## config.mk

```make
export PLATFORM = asap7
export DESIGN_NAME = sevenseg_scan_counter
export DESIGN_NICKNAME = d
export VERILOG_FILES = /design/src/rtl/sevenseg_scan_counter.sv
export SDC_FILE = /design/constraint.sdc
export NUM_CORES = 1
export LEC_CHECK = 0
export BUFFER_PORTS_ARGS = -buffer_cell BUFx2_ASAP7_75t_R
export CAP_MARGIN = 20
export CORE_UTILIZATION = 52
export CORNER = WC
export DETAILED_ROUTE_END_ITERATION = 12
export GPL_ROUTABILITY_DRIVEN = 0
export HOLD_SLACK_MARGIN = 2.0
export PLACE_DENSITY = 0.78
export RECOVER_POWER = 50
export SLEW_MARGIN = 0
export SYNTH_ARGS = -nofsm -noshare
export SYNTH_HDL_FRONTEND = slang
export SYNTH_SLANG_ARGS = --single-unit
```

## constraint.sdc

```tcl
# times in ps, capacitances in fF
create_clock -name clk -period 400 [get_ports clk]
set_clock_uncertainty 5 [all_clocks]
set_input_delay 0 -clock clk [delete_from_list [all_inputs] [get_ports clk]]
set_output_delay 0 -clock clk [all_outputs]
set_load 1 [all_outputs]
```

## src/rtl/sevenseg_scan_counter.sv

```systemverilog
// sevenseg_scan_counter: multi-digit up/down counter with load, tick prescaler and seven-segment scan driver
//   clk       in   clock
//   rstn      in   synchronous active-low reset
//   en        in   count enable (prescaler and counter hold when low)
//   up        in   count direction, 1 = increment
//   load      in   synchronous load strobe, wins over a tick
//   load_val  in   value loaded on load, one nibble per digit
//   value     out  registered count, digit 0 in the low nibble
//   wrap      out  one-cycle pulse when the whole count rolls over
//   segments  out  registered glyph g..a of the selected digit
//   digit_sel out  registered one-hot digit enable
// Define SEVENSEG_HEX_EN for radix-16 digits; otherwise digits are decimal.
module sevenseg_scan_counter #(
    parameter int DIGITS   = 4,
    parameter int PRESCALE = 4,
    parameter int SCAN_DIV = 64
) (
    input  logic                  clk,
    input  logic                  rstn,
    input  logic                  en,
    input  logic                  up,
    input  logic                  load,
    input  logic [4*DIGITS-1:0]   load_val,
    output logic [4*DIGITS-1:0]   value,
    output logic                  wrap,
    output logic [6:0]            segments,
    output logic [DIGITS-1:0]     digit_sel
);
    localparam int PW = PRESCALE > 1 ? $clog2(PRESCALE) : 1;
    localparam int SW = SCAN_DIV > 1 ? $clog2(SCAN_DIV) : 1;
    localparam int IW = DIGITS > 1 ? $clog2(DIGITS) : 1;
    localparam logic [PW-1:0] PRE_MAX  = PW'(PRESCALE - 1);
    localparam logic [SW-1:0] SCAN_MAX = SW'(SCAN_DIV - 1);
    localparam logic [IW-1:0] IDX_MAX  = IW'(DIGITS - 1);
`ifdef SEVENSEG_HEX_EN
    localparam logic [3:0] RMAX = 4'hF;
`else
    localparam logic [3:0] RMAX = 4'd9;
`endif

    logic [PW-1:0]         pre_cnt;
    logic [SW-1:0]         scan_cnt;
    logic [IW-1:0]         idx;
    logic                  tick;
    logic                  carry;
    logic [4*DIGITS-1:0]   stepped;
    logic [4*DIGITS-1:0]   loaded;

    function automatic logic [6:0] glyph(input logic [3:0] n);
        glyph = 7'h00;
        case (n)
            4'h0: glyph = 7'h3F;
            4'h1: glyph = 7'h06;
            4'h2: glyph = 7'h5B;
            4'h3: glyph = 7'h4F;
            4'h4: glyph = 7'h66;
            4'h5: glyph = 7'h6D;
            4'h6: glyph = 7'h7D;
            4'h7: glyph = 7'h07;
            4'h8: glyph = 7'h7F;
            4'h9: glyph = 7'h6F;
`ifdef SEVENSEG_HEX_EN
            4'hA: glyph = 7'h77;
            4'hB: glyph = 7'h7C;
            4'hC: glyph = 7'h39;
            4'hD: glyph = 7'h5E;
            4'hE: glyph = 7'h79;
            4'hF: glyph = 7'h71;
`endif
            default: glyph = 7'h00;
        endcase
    endfunction

    assign tick = en && pre_cnt == PRE_MAX;

    // Ripple the +/-1 through the digits; carry left set means every digit rolled over.
    always_comb begin
        carry   = 1'b1;
        stepped = value;
        for (int i = 0; i < DIGITS; i++) begin
            if (carry) begin
                if (up) begin
                    stepped[4*i +: 4] = value[4*i +: 4] == RMAX ? 4'd0 : value[4*i +: 4] + 4'd1;
                    carry             = value[4*i +: 4] == RMAX;
                end else begin
                    stepped[4*i +: 4] = value[4*i +: 4] == 4'd0 ? RMAX : value[4*i +: 4] - 4'd1;
                    carry             = value[4*i +: 4] == 4'd0;
                end
            end
        end
    end

    // Decimal digits saturate out-of-range load nibbles so value never holds a non-digit.
    always_comb begin
        loaded = load_val;
        for (int i = 0; i < DIGITS; i++)
            loaded[4*i +: 4] = load_val[4*i +: 4] > RMAX ? RMAX : load_val[4*i +: 4];
    end

    always_ff @(posedge clk) begin
        if (!rstn) begin
            value     <= '0;
            wrap      <= 1'b0;
            pre_cnt   <= '0;
            scan_cnt  <= '0;
            idx       <= '0;
            digit_sel <= DIGITS'(1);
            segments  <= 7'h3F;
        end else begin
            digit_sel <= DIGITS'(1) << idx;
            segments  <= glyph(value[4*idx +: 4]);
            scan_cnt  <= scan_cnt == SCAN_MAX ? '0 : scan_cnt + 1'b1;
            if (scan_cnt == SCAN_MAX)
                idx <= idx == IDX_MAX ? '0 : idx + 1'b1;
            wrap <= !load && tick && carry;
            if (load) begin
                value   <= loaded;
                pre_cnt <= '0;
            end else if (en) begin
                pre_cnt <= tick ? '0 : pre_cnt + 1'b1;
                if (tick)
                    value <= stepped;
            end
        end
    end
endmodule

```

==> impl_metrics.tcl, run 1 <==
set metrics [dict create \
    period_share_pct 104 \
    routedWlPerCell_um 1.57 \
    path_delay_family "simple AND/OR/NAND/NOR gates" \
    violations "negative setup slack" \
    avgViaCountPerCell 6.54 \
    diodes 0 \
    fin_total_pwr_uw 211 \
    final_core_util_pct 65.4 \
    yosysMostFrequentCell "DFFHQNx1" \
    synthTopCellsByArea "DFFHQNx1 28%, AO21x1 7.7%, NAND2x1 6.1%, OA211x2 6.1%, OR3x1 5.5%" \
    reg2reg_from "value[2]" \
    wl_m2_um 282 \
    cts.clk_slew.worst_paths_ps 57 \
    ir_drop_uv 1420 \
    overflow 0 \
    finalSetupTns_ps -91.9 \
    die_h_um 10.8 \
    wl_m3_um 419 \
    ant_nets 0 \
    path_buf_inv 2 \
    cts_buffers 5 \
    dp_hpwl_um 596 \
    ys_ff_latch 38 \
    leakagePower_nw 634 \
    synth_top_area_cell "DFFHQNx1" \
    maxCapViolCount 0 \
    fmax_mhz 2400 \
    ys_seq_area_share_pct 27.7 \
    synth_top_cell_area_share_pct 27.7 \
    fin_area_um2 49.1 \
    die_area_um2 116 \
    root_buffer "BUFx2" \
    worstRegToRegCells 6 \
    fillers 416 \
    die_w_um 10.8 \
    worstHoldPathCells 5 \
    netlist_area_um2 40.0 \
    clk_latency_ps 80 \
    drcViolationCount 0 \
    clock_sinks 38 \
    htreeDepth 2 \
    outcome "finished with violations" \
    fin_crit_ps 417 \
    ios 49 \
    grt_max_degree 26 \
    syn_to_final_growth_pct 22.7 \
    drv_slew 0 \
    critPathArrivalTime_ps 470 \
    avgSynthCellArea_um2 0.117 \
    hold_start "load_val[15]" \
    cpMaxStageDelayCell "DFFHQNx1" \
    startpoint_type "register" \
    path_depth 6 \
    path_cells "INVx8 -> OR5x1 -> AO21x2 -> OR3x1 -> INVx1 -> AND5x1" \
    drtIter0Drc 95 \
    max-clock-path-buffers 2 \
    grt_pass1_wl_um 1340 \
    netlist_instances 343 \
    ys_top_cells_by_count "38 x DFFHQNx1, 35 x AO21x1, 28 x INVx1, 28 x NAND2x1, 25 x OR3x1" \
    synth_fp_nets 364 \
    holdPathEnd "value[15]" \
    gr-usage-all-layers_pct 8.80 \
    rows 32 \
    wirelength_um 804 \
    async_flop_share_pct 0 \
    yosysWarnings 1 \
    r2r_end "wrap" \
    critPathRequiredTime_ps 453 \
    firstDrtPassIters 4 \
    wl_m4_um 81 \
    cts_tree "done" \
    setup_viol 9 \
    core_area_um2 75.1 \
    ys_types 41 \
    worst_pin_slew_ps 151 \
    vias 3341 \
    end_kind "register" \
    grt_pass1_vias 3187 \
    rsz0062_at_grt "true" \
    drive_above_1_share_pct 49.0 \
    critPathKind "reg2reg" \
    place_area_um2 46.2 \
    r2r_slack_ps -17 \
    worst_slack_ps -17.0 \
    synthFlopType "DFFHQNx1" \
    initial_core_util_pct 53.3 \
    layout.nets 467 \
    slowest_delay_ps 121 \
    hold_viol 0 \
    hp-class "in2reg" \
    path_max_fanout 6 \
    slew_headroom_pct 52.8 \
    p_per_area_nw_per_um2 4300 \
    port_buffers 48 \
]
==> flip-flops by register name, summed over array words and instances (netlist names) <==
| signal | count |
|---|---|
| digit_sel | 4 |
| value | 16 |
| segments | 7 |
| wrap | 1 |
| idx | 2 |
| scan_cnt | 6 |
| pre_cnt | 2 |
==> final cells by class <==
cell class | count | area [µm²] | area share (%)
Tap cell | 64 | 1.87 | 3.80
Timing Repair Buffer | 131 | 10.1 | 20.5
Multi-Input combinational cell | 230 | 23.4 | 47.6
Sequential cell | 38 | 11.1 | 22.6
Inverter | 40 | 2.08 | 4.25
Clock buffer | 6 | 0.481 | 0.980
Clock inverter | 2 | 0.146 | 0.297
==> cell families after synthesis <==
kind of cell / Yosys count / synth area share [%]
flops: 38 / 27.7
compound gates: 103 / 27.9
xor+xnor: 7 / 2.81
simple gates: 120 / 27.5
buf+inv: 75 / 14.0
==> per-stage QoR <==
stage / hold slack, ps / setup WS (ps) / instances
final: 4.29 / -17.0 / 511
after global routing: 3.89 / -21.2 / 511
after CTS: 2.63 / -18.9 / 507
after detailed placement: 61.6 / -26.4 / 475
after global placement: 60.5 / -22.6 / 475
after floorplan: 28.2 / -24.4 / 343
==> layer usage <==
| layer | vias to the layer above | track usage (%) | share of wire (%) |
|---|---|---|---|
| M1 | 1381 | - | - |
| M2 | 1743 | 18.4 | 35 |
| M3 | 184 | 19.3 | 52 |
| M4 | 33 | 3.19 | 10 |
| M5 | 0 | 1.45 | 2.5 |
| M6 | 0 | 0 | 0 |
| M7 | - | 0 | 0 |
==> worst max path at each step <==
stage                     startpoint   endpoint
after CTS                   value[2]  value[11]
final                       value[2]       wrap
after floorplan             value[2]  value[13]
after global placement      value[2]   value[4]
after detailed placement    value[2]   value[4]
after global routing        value[2]  value[11]
==> power by group <==
group	leakage (nW)	total, mW	internal, mW	switching [mW]
clock network	8.72	0.0451	0.0153	0.0298
registers	107	0.0972	0.0934	0.00372
logic	518	0.0687	0.0362	0.0320
total	634	0.211	0.145	0.0655
==> placed cells by master, fill, tap and decap left out, types with 2 or more instances in the layout <==
cell type / count
BUFx3: 7
OR2x2: 6
INVx8: 2
AND3x1: 22
BUFx2: 123
OA211x2: 21
AO21x1: 32
AND2x2: 9
BUFx4f: 2
AO21x2: 3
OR3x1: 25
BUFx6f: 5
INVx3: 3
NOR2x1: 14
AND4x2: 2
NAND2x1: 28
OA21x2: 16
AND4x1: 5
AO22x1: 2
OAI21x1: 11
INVx2: 7
INVx1: 30
AO32x1: 3
DFFHQNx1: 38
XOR2x2: 3
OR4x1: 5
AOI21x1: 7
XNOR2x2: 4
==> timing repair <==
action,CTS,global route
gates cloned,0,0
hold buffers,23,0
pin swaps,8,5
endpoints found under the setup margin,17,18
setup buffers,1,4
gates resized for setup,5,5
hold endpoints to repair,22,0
==> tightest hold or removal path: cells and delay by family <==
family	cells	cell delay [ps]
and+or+nand+nor	2	51
buffers and inverters	2	52
AOI/OAI and AO/OA	1	14
Power figures use the tool's default switching activity.
==> inputs of run 2 (changes only) <==
--- a/config.mk
+++ b/config.mk
@@ -12,8 +12,9 @@
 export DETAILED_ROUTE_END_ITERATION = 12
 export GPL_ROUTABILITY_DRIVEN = 0
 export HOLD_SLACK_MARGIN = 2.0
-export PLACE_DENSITY = 0.78
+export PLACE_DENSITY = 0.89
 export RECOVER_POWER = 50
+export SKIP_LAST_GASP = 1
 export SLEW_MARGIN = 0
 export SYNTH_ARGS = -nofsm -noshare
 export SYNTH_HDL_FRONTEND = slang
==> run 2 against run 1 <==
  * The run still ends with negative setup slack unresolved
  * First-iteration DRC count decreased by 22%
  * Routed wire length increased by 4.1%
  * Sequential cell count unchanged
  * Sequential power about the same
  * Non-clock buffer count increased by 8
  * Largest cell class unchanged
  * Fmax decreased by 1.8%
  * Combinational power increased by 2%
  * Largest power group unchanged
  * Register-to-register slack got worse by 8 ps
  * Global-route usage increased by 0.15 points
  * Cell area increased by 1.0%
  * Via count increased by 2.7%
  * Die area unchanged
==> impl_metrics.tcl, run 2 (synthesized netlist as in run 1, its figures left out) <==
set metrics [dict create \
    path_max_fanout 7 \
    hold_viol 0 \
    drive_above_1_share_pct 50.3 \
    drcViolationCount 0 \
    final_core_util_pct 66.0 \
    whs_ps 6.25 \
    grt_pass1_vias 3178 \
    htreeDepth 2 \
    final_cell_mix "132 x BUFx2, 38 x DFFHQNx1, 31 x AO21x1" \
    critPathKind "reg2reg" \
    drv_slew 0 \
    layout.nets 475 \
    initial_core_util_pct 53.3 \
    startpoint_type "register" \
    port_buffers 48 \
    top_register "value" \
    wl_m2_um 271 \
    layout.cells.most_common "BUFx2" \
    fmax_mhz 2360 \
    cts_buffers 5 \
    vias 3432 \
    drtIter0Drc 74 \
    slew_headroom_pct 50.7 \
    rsz0062_at_grt "true" \
    end_kind "register" \
    core_area_um2 75.1 \
    worst_pin_slew_ps 158 \
    cts_tree "done" \
    routedWlPerCell_um 1.61 \
    diodes 0 \
    p_per_area_nw_per_um2 4290 \
    leakagePower_nw 638 \
    largest_register_ffs 16 \
    clock_sinks 38 \
    outcome "finished with violations" \
    die_h_um 10.8 \
    firstDrtPassIters 4 \
    worst_slack_ps -24.6 \
    die_area_um2 116 \
    critPathRequiredTime_ps 454 \
    ios 49 \
    ant_nets 0 \
    period_share_pct 106 \
    wl_m3_um 447 \
    root_buffer "BUFx2" \
    cts.clk_slew.worst_paths_ps 61 \
    grt_pass1_wl_um 1350 \
    fin_crit_ps 425 \
    hp-class "in2reg" \
    violations "negative setup slack" \
    overflow 0 \
    gr-usage-all-layers_pct 8.95 \
    avgViaCountPerCell 6.61 \
    ir_drop_uv 1630 \
    syn_to_final_growth_pct 23.9 \
    grt_max_degree 18 \
    critPathArrivalTime_ps 479 \
    maxCapViolCount 0 \
    dp_hpwl_um 621 \
    clk_latency_ps 82 \
    die_w_um 10.8 \
    rows 32 \
    setup_viol 16 \
    post-place-ws_ps -24.6 \
    wirelength_um 837 \
    wl_m4_um 99 \
    top_regs "value: 16 flops, segments: 7 flops, scan_cnt: 6 flops" \
    max-clock-path-buffers 2 \
]
[run 2: cell types whose count changed in the layout (fill, tap and decap cells not counted)]
cell | previous run | this run
AO21x1 | 32 | 31
AO21x2 | 3 | 4
BUFx2 | 123 | 132
BUFx3 | 7 | 8
BUFx4f | 2 | 0
BUFx6f | 5 | 4
INVx1 | 30 | 29
INVx2 | 7 | 8
INVx5 | 0 | 1
[run 2: layout make-up]
| cell class | instances | area, µm² |
|---|---|---|
| fillers | 387 | 25.5 |
| clock buffers | 5 | 0.365 |
| multi-input cells | 230 | 23.4 |
| inverters | 40 | 2.10 |
| flip-flops and latches | 38 | 11.1 |
| repair buffers | 139 | 10.5 |
| well taps | 64 | 1.87 |
| clock inverters | 3 | 0.248 |
[run 2: metrics by stage]
stage / instance area (µm²) / TNS (ps) / cells / power (mW)
3_3_place_gp: 46.2 / -92.6 / 476 / 0.164
6_report: 49.6 / -191 / 519 / 0.213
5_1_grt: 49.6 / -380 / 519 / 0.218
2_1_floorplan: 40.1 / -150 / 343 / 0.152
3_5_place_dp: 46.2 / -174 / 476 / 0.165
4_1_cts: 49.1 / -172 / 514 / 0.210
[run 2: where the power goes]
group | internal (mW) | switching, mW | leakage [nW]
logic | 0.0371 | 0.0326 | 522
clock network | 0.0132 | 0.0317 | 8.60
registers | 0.0934 | 0.00376 | 107
[run 2: worst paths after layout]
| kind | startpoint | end | slack (ps) | cells after the start |
|---|---|---|---|---|
| max | idx[1] | segments[2] | -25 | 7 |
| min | load_val[0] | value[0] | 6 | 4 |
| min reg2reg | scan_cnt[5] | scan_cnt[5] | 92 | 2 |
| max reg2reg | idx[1] | segments[2] | -25 | 7 |
[run 2: repair_timing]
action / CTS / global route
setup buffers: 4 / 4
pin swaps: 11 / 8
setup endpoints to repair: 19 / 21
gates resized for setup: 6 / 6
hold endpoints to repair: 17 / 1
cloned: 0 / 0
hold buffers: 26 / 1
[run 2: metal layers]
layer  up-vias  share of wire (%)  track usage [%]
M1        1397                  -                -
M2        1778                 32             18.1
M3         234                 53             20.0
M4          23                 12             3.41
M5           0                2.2             1.49
M6           0                  0                0
M7           -                  0                0
[run 2: critical path, cell delays in order (launching register included)]
cell and delay (ps):
DFFHQNx1 123, BUFx6f 44, NAND2x1 12, OA211x2 56, AO21x2 48, OR2x2 44
OA211x2 56, INVx1 15
==> inputs of run 3 (changes only) <==
--- a/config.mk
+++ b/config.mk
@@ -7,8 +7,12 @@
 export LEC_CHECK = 0
 export BUFFER_PORTS_ARGS = -buffer_cell BUFx2_ASAP7_75t_R
 export CAP_MARGIN = 20
-export CORE_UTILIZATION = 52
+export CELL_PAD_IN_SITES_DETAIL_PLACEMENT = 0
+export CELL_PAD_IN_SITES_GLOBAL_PLACEMENT = 1
+export CORE_MARGIN = 2
+export CORE_UTILIZATION = 40
 export CORNER = WC
+export CTS_CLUSTER_SIZE = 16
 export DETAILED_ROUTE_END_ITERATION = 12
 export GPL_ROUTABILITY_DRIVEN = 0
 export HOLD_SLACK_MARGIN = 2.0
==> run 3 against run 2 <==
  * The flow still finishes with violations (negative setup slack)
  * Sequential cell count stayed put
  * Total power is 3.1% higher
  * Global-route usage is 3.6 points lower
  * Register-to-register slack better by 8 ps
  * Count of clock-buffer cells in the layout is 3 higher
  * Cell area is 0.68% higher
  * Non-clock buffer count is 2 lower
  * Sequential power hardly changed
  * Critical path depth stayed put
  * Combinational power hardly changed
  * Hold slack better by 0.45 ps
  * Critical endpoint unchanged
  * Highest routed layer unchanged
==> impl_metrics.tcl, run 3 (synthesized netlist as in run 1, its figures left out) <==
set metrics [dict create \
    place_area_um2 46.6 \
    die_area_um2 196 \
    setup_viol 11 \
    critPathKind "reg2reg" \
    p_per_area_nw_per_um2 4390 \
    routedWlPerCell_um 1.68 \
    maxCapViolCount 0 \
    wl_m3_um 438 \
    port_buffers 48 \
    layout.cells.most_common "BUFx2" \
    grt_pass1_vias 3155 \
    die_w_um 14.0 \
    hp-class "in2reg" \
    core_area_um2 96.6 \
    rows 36 \
    diodes 0 \
    period_share_pct 104 \
    drv_slew 0 \
    fin_crit_ps 417 \
    largest_register_ffs 16 \
    dp_hpwl_um 679 \
    cts.clk_slew.worst_paths_ps 57 \
    htreeDepth 2 \
    cts_buffers 5 \
    ir_drop_uv 1850 \
    top_regs "value: 16 flops, segments: 7 flops, scan_cnt: 6 flops" \
    slew_headroom_pct 48.9 \
    top_layer_used "M5" \
    path_max_fanout 7 \
    fin_area_um2 49.9 \
    fmax_mhz 2400 \
    final_cell_mix "132 x BUFx2, 38 x DFFHQNx1, 30 x INVx1, 30 x AO21x1, 28 x NAND2x1" \
    end_kind "register" \
    critPathArrivalTime_ps 469 \
    worst_slack_ps -16.6 \
    clock_sinks 38 \
    ant_nets 0 \
    die_h_um 14.0 \
    worst_pin_slew_ps 163 \
    drive_above_1_share_pct 50.3 \
    critPathRequiredTime_ps 453 \
    grt_pass1_wl_um 1420 \
    fin_total_pwr_uw 219 \
    syn_to_final_growth_pct 24.7 \
    outcome "finished with violations" \
    top_register "value" \
    drtIter0Drc 100 \
    vias 3390 \
    gr-usage-all-layers_pct 5.38 \
    firstDrtPassIters 3 \
    fillers 529 \
    wl_m4_um 91 \
    wirelength_um 880 \
    root_buffer "BUFx2" \
    violations "negative setup slack" \
    ios 49 \
    hold_viol 0 \
    overflow 0 \
    avgViaCountPerCell 6.46 \
    layout.nets 473 \
    leakagePower_nw 641 \
    cts_tree "done" \
    clk_latency_ps 80 \
    grt_max_degree 24 \
    drcViolationCount 0 \
    rsz0062_at_grt "true" \
    wl_m2_um 330 \
    max-clock-path-buffers 2 \
    startpoint_type "register" \
    initial_core_util_pct 41.4 \
]
## run 3: path summary, 6_finish.rpt
kind          startpoint  depth (start not counted)           to  slack [ps]
max               idx[1]                          7  segments[2]         -17
min                 rstn                          3     value[7]           7
max reg2reg       idx[1]                          7  segments[2]         -17
min reg2reg  scan_cnt[5]                          2  scan_cnt[5]          92
## run 3: timing repair
item	in CTS	in global routing
setup buffers	5	3
hold buffers	25	0
endpoints found under the hold margin	22	0
gates resized for setup	3	9
setup endpoints to repair	15	19
pin swaps	9	6
## run 3: power by group
part           switching (mW)  internal, mW
Combinational          0.0325        0.0373
Clock                  0.0277        0.0236
Sequential            0.00393        0.0934
Total                  0.0642         0.154
## run 3: cell type report
| class | instances | area, µm² | area share [%] |
|---|---|---|---|
| clock buffer | 8 | 0.758 | 1.52 |
| inverter | 40 | 2.08 | 4.18 |
| timing repair buffer | 137 | 10.4 | 20.9 |
| sequential | 38 | 11.1 | 22.2 |
| tap | 72 | 2.10 | 4.21 |
| multi-input combinational | 230 | 23.5 | 47.0 |
## run 3: critical path, stage by stage (launching register included)
cell	delay (ps)
DFFHQNx1	117
BUFx3	55
NOR2x1	19
AO21x1	40
AO21x2	46
OR2x2	43
OA211x2	55
INVx1	14
## run 3: metal layers
metal	up-vias	GRT usage, %
M7	-	0
M2	1779	11.4
M3	193	11.3
M1	1393	-
M5	0	0.988
M4	25	2.37
M6	0	0
## run 3: through the flow
| step | worst slack, ps | setup TNS (ps) | std cells | utilization (%) | hold slack, ps |
|---|---|---|---|---|---|
| after floorplan | -24.4 | -150 | 343 | - | 28.2 |
| final | -16.6 | -51.5 | 525 | 51.7 | 6.70 |
| after global routing | -28.4 | -201 | 525 | 51.7 | 5.12 |
| after CTS | -17.9 | -50.3 | 523 | 51.3 | 4.29 |
| after detailed placement | -21.8 | -142 | 485 | 48.2 | 63.0 |
| after global placement | -19.3 | -89.4 | 485 | 48.2 | 61.6 |
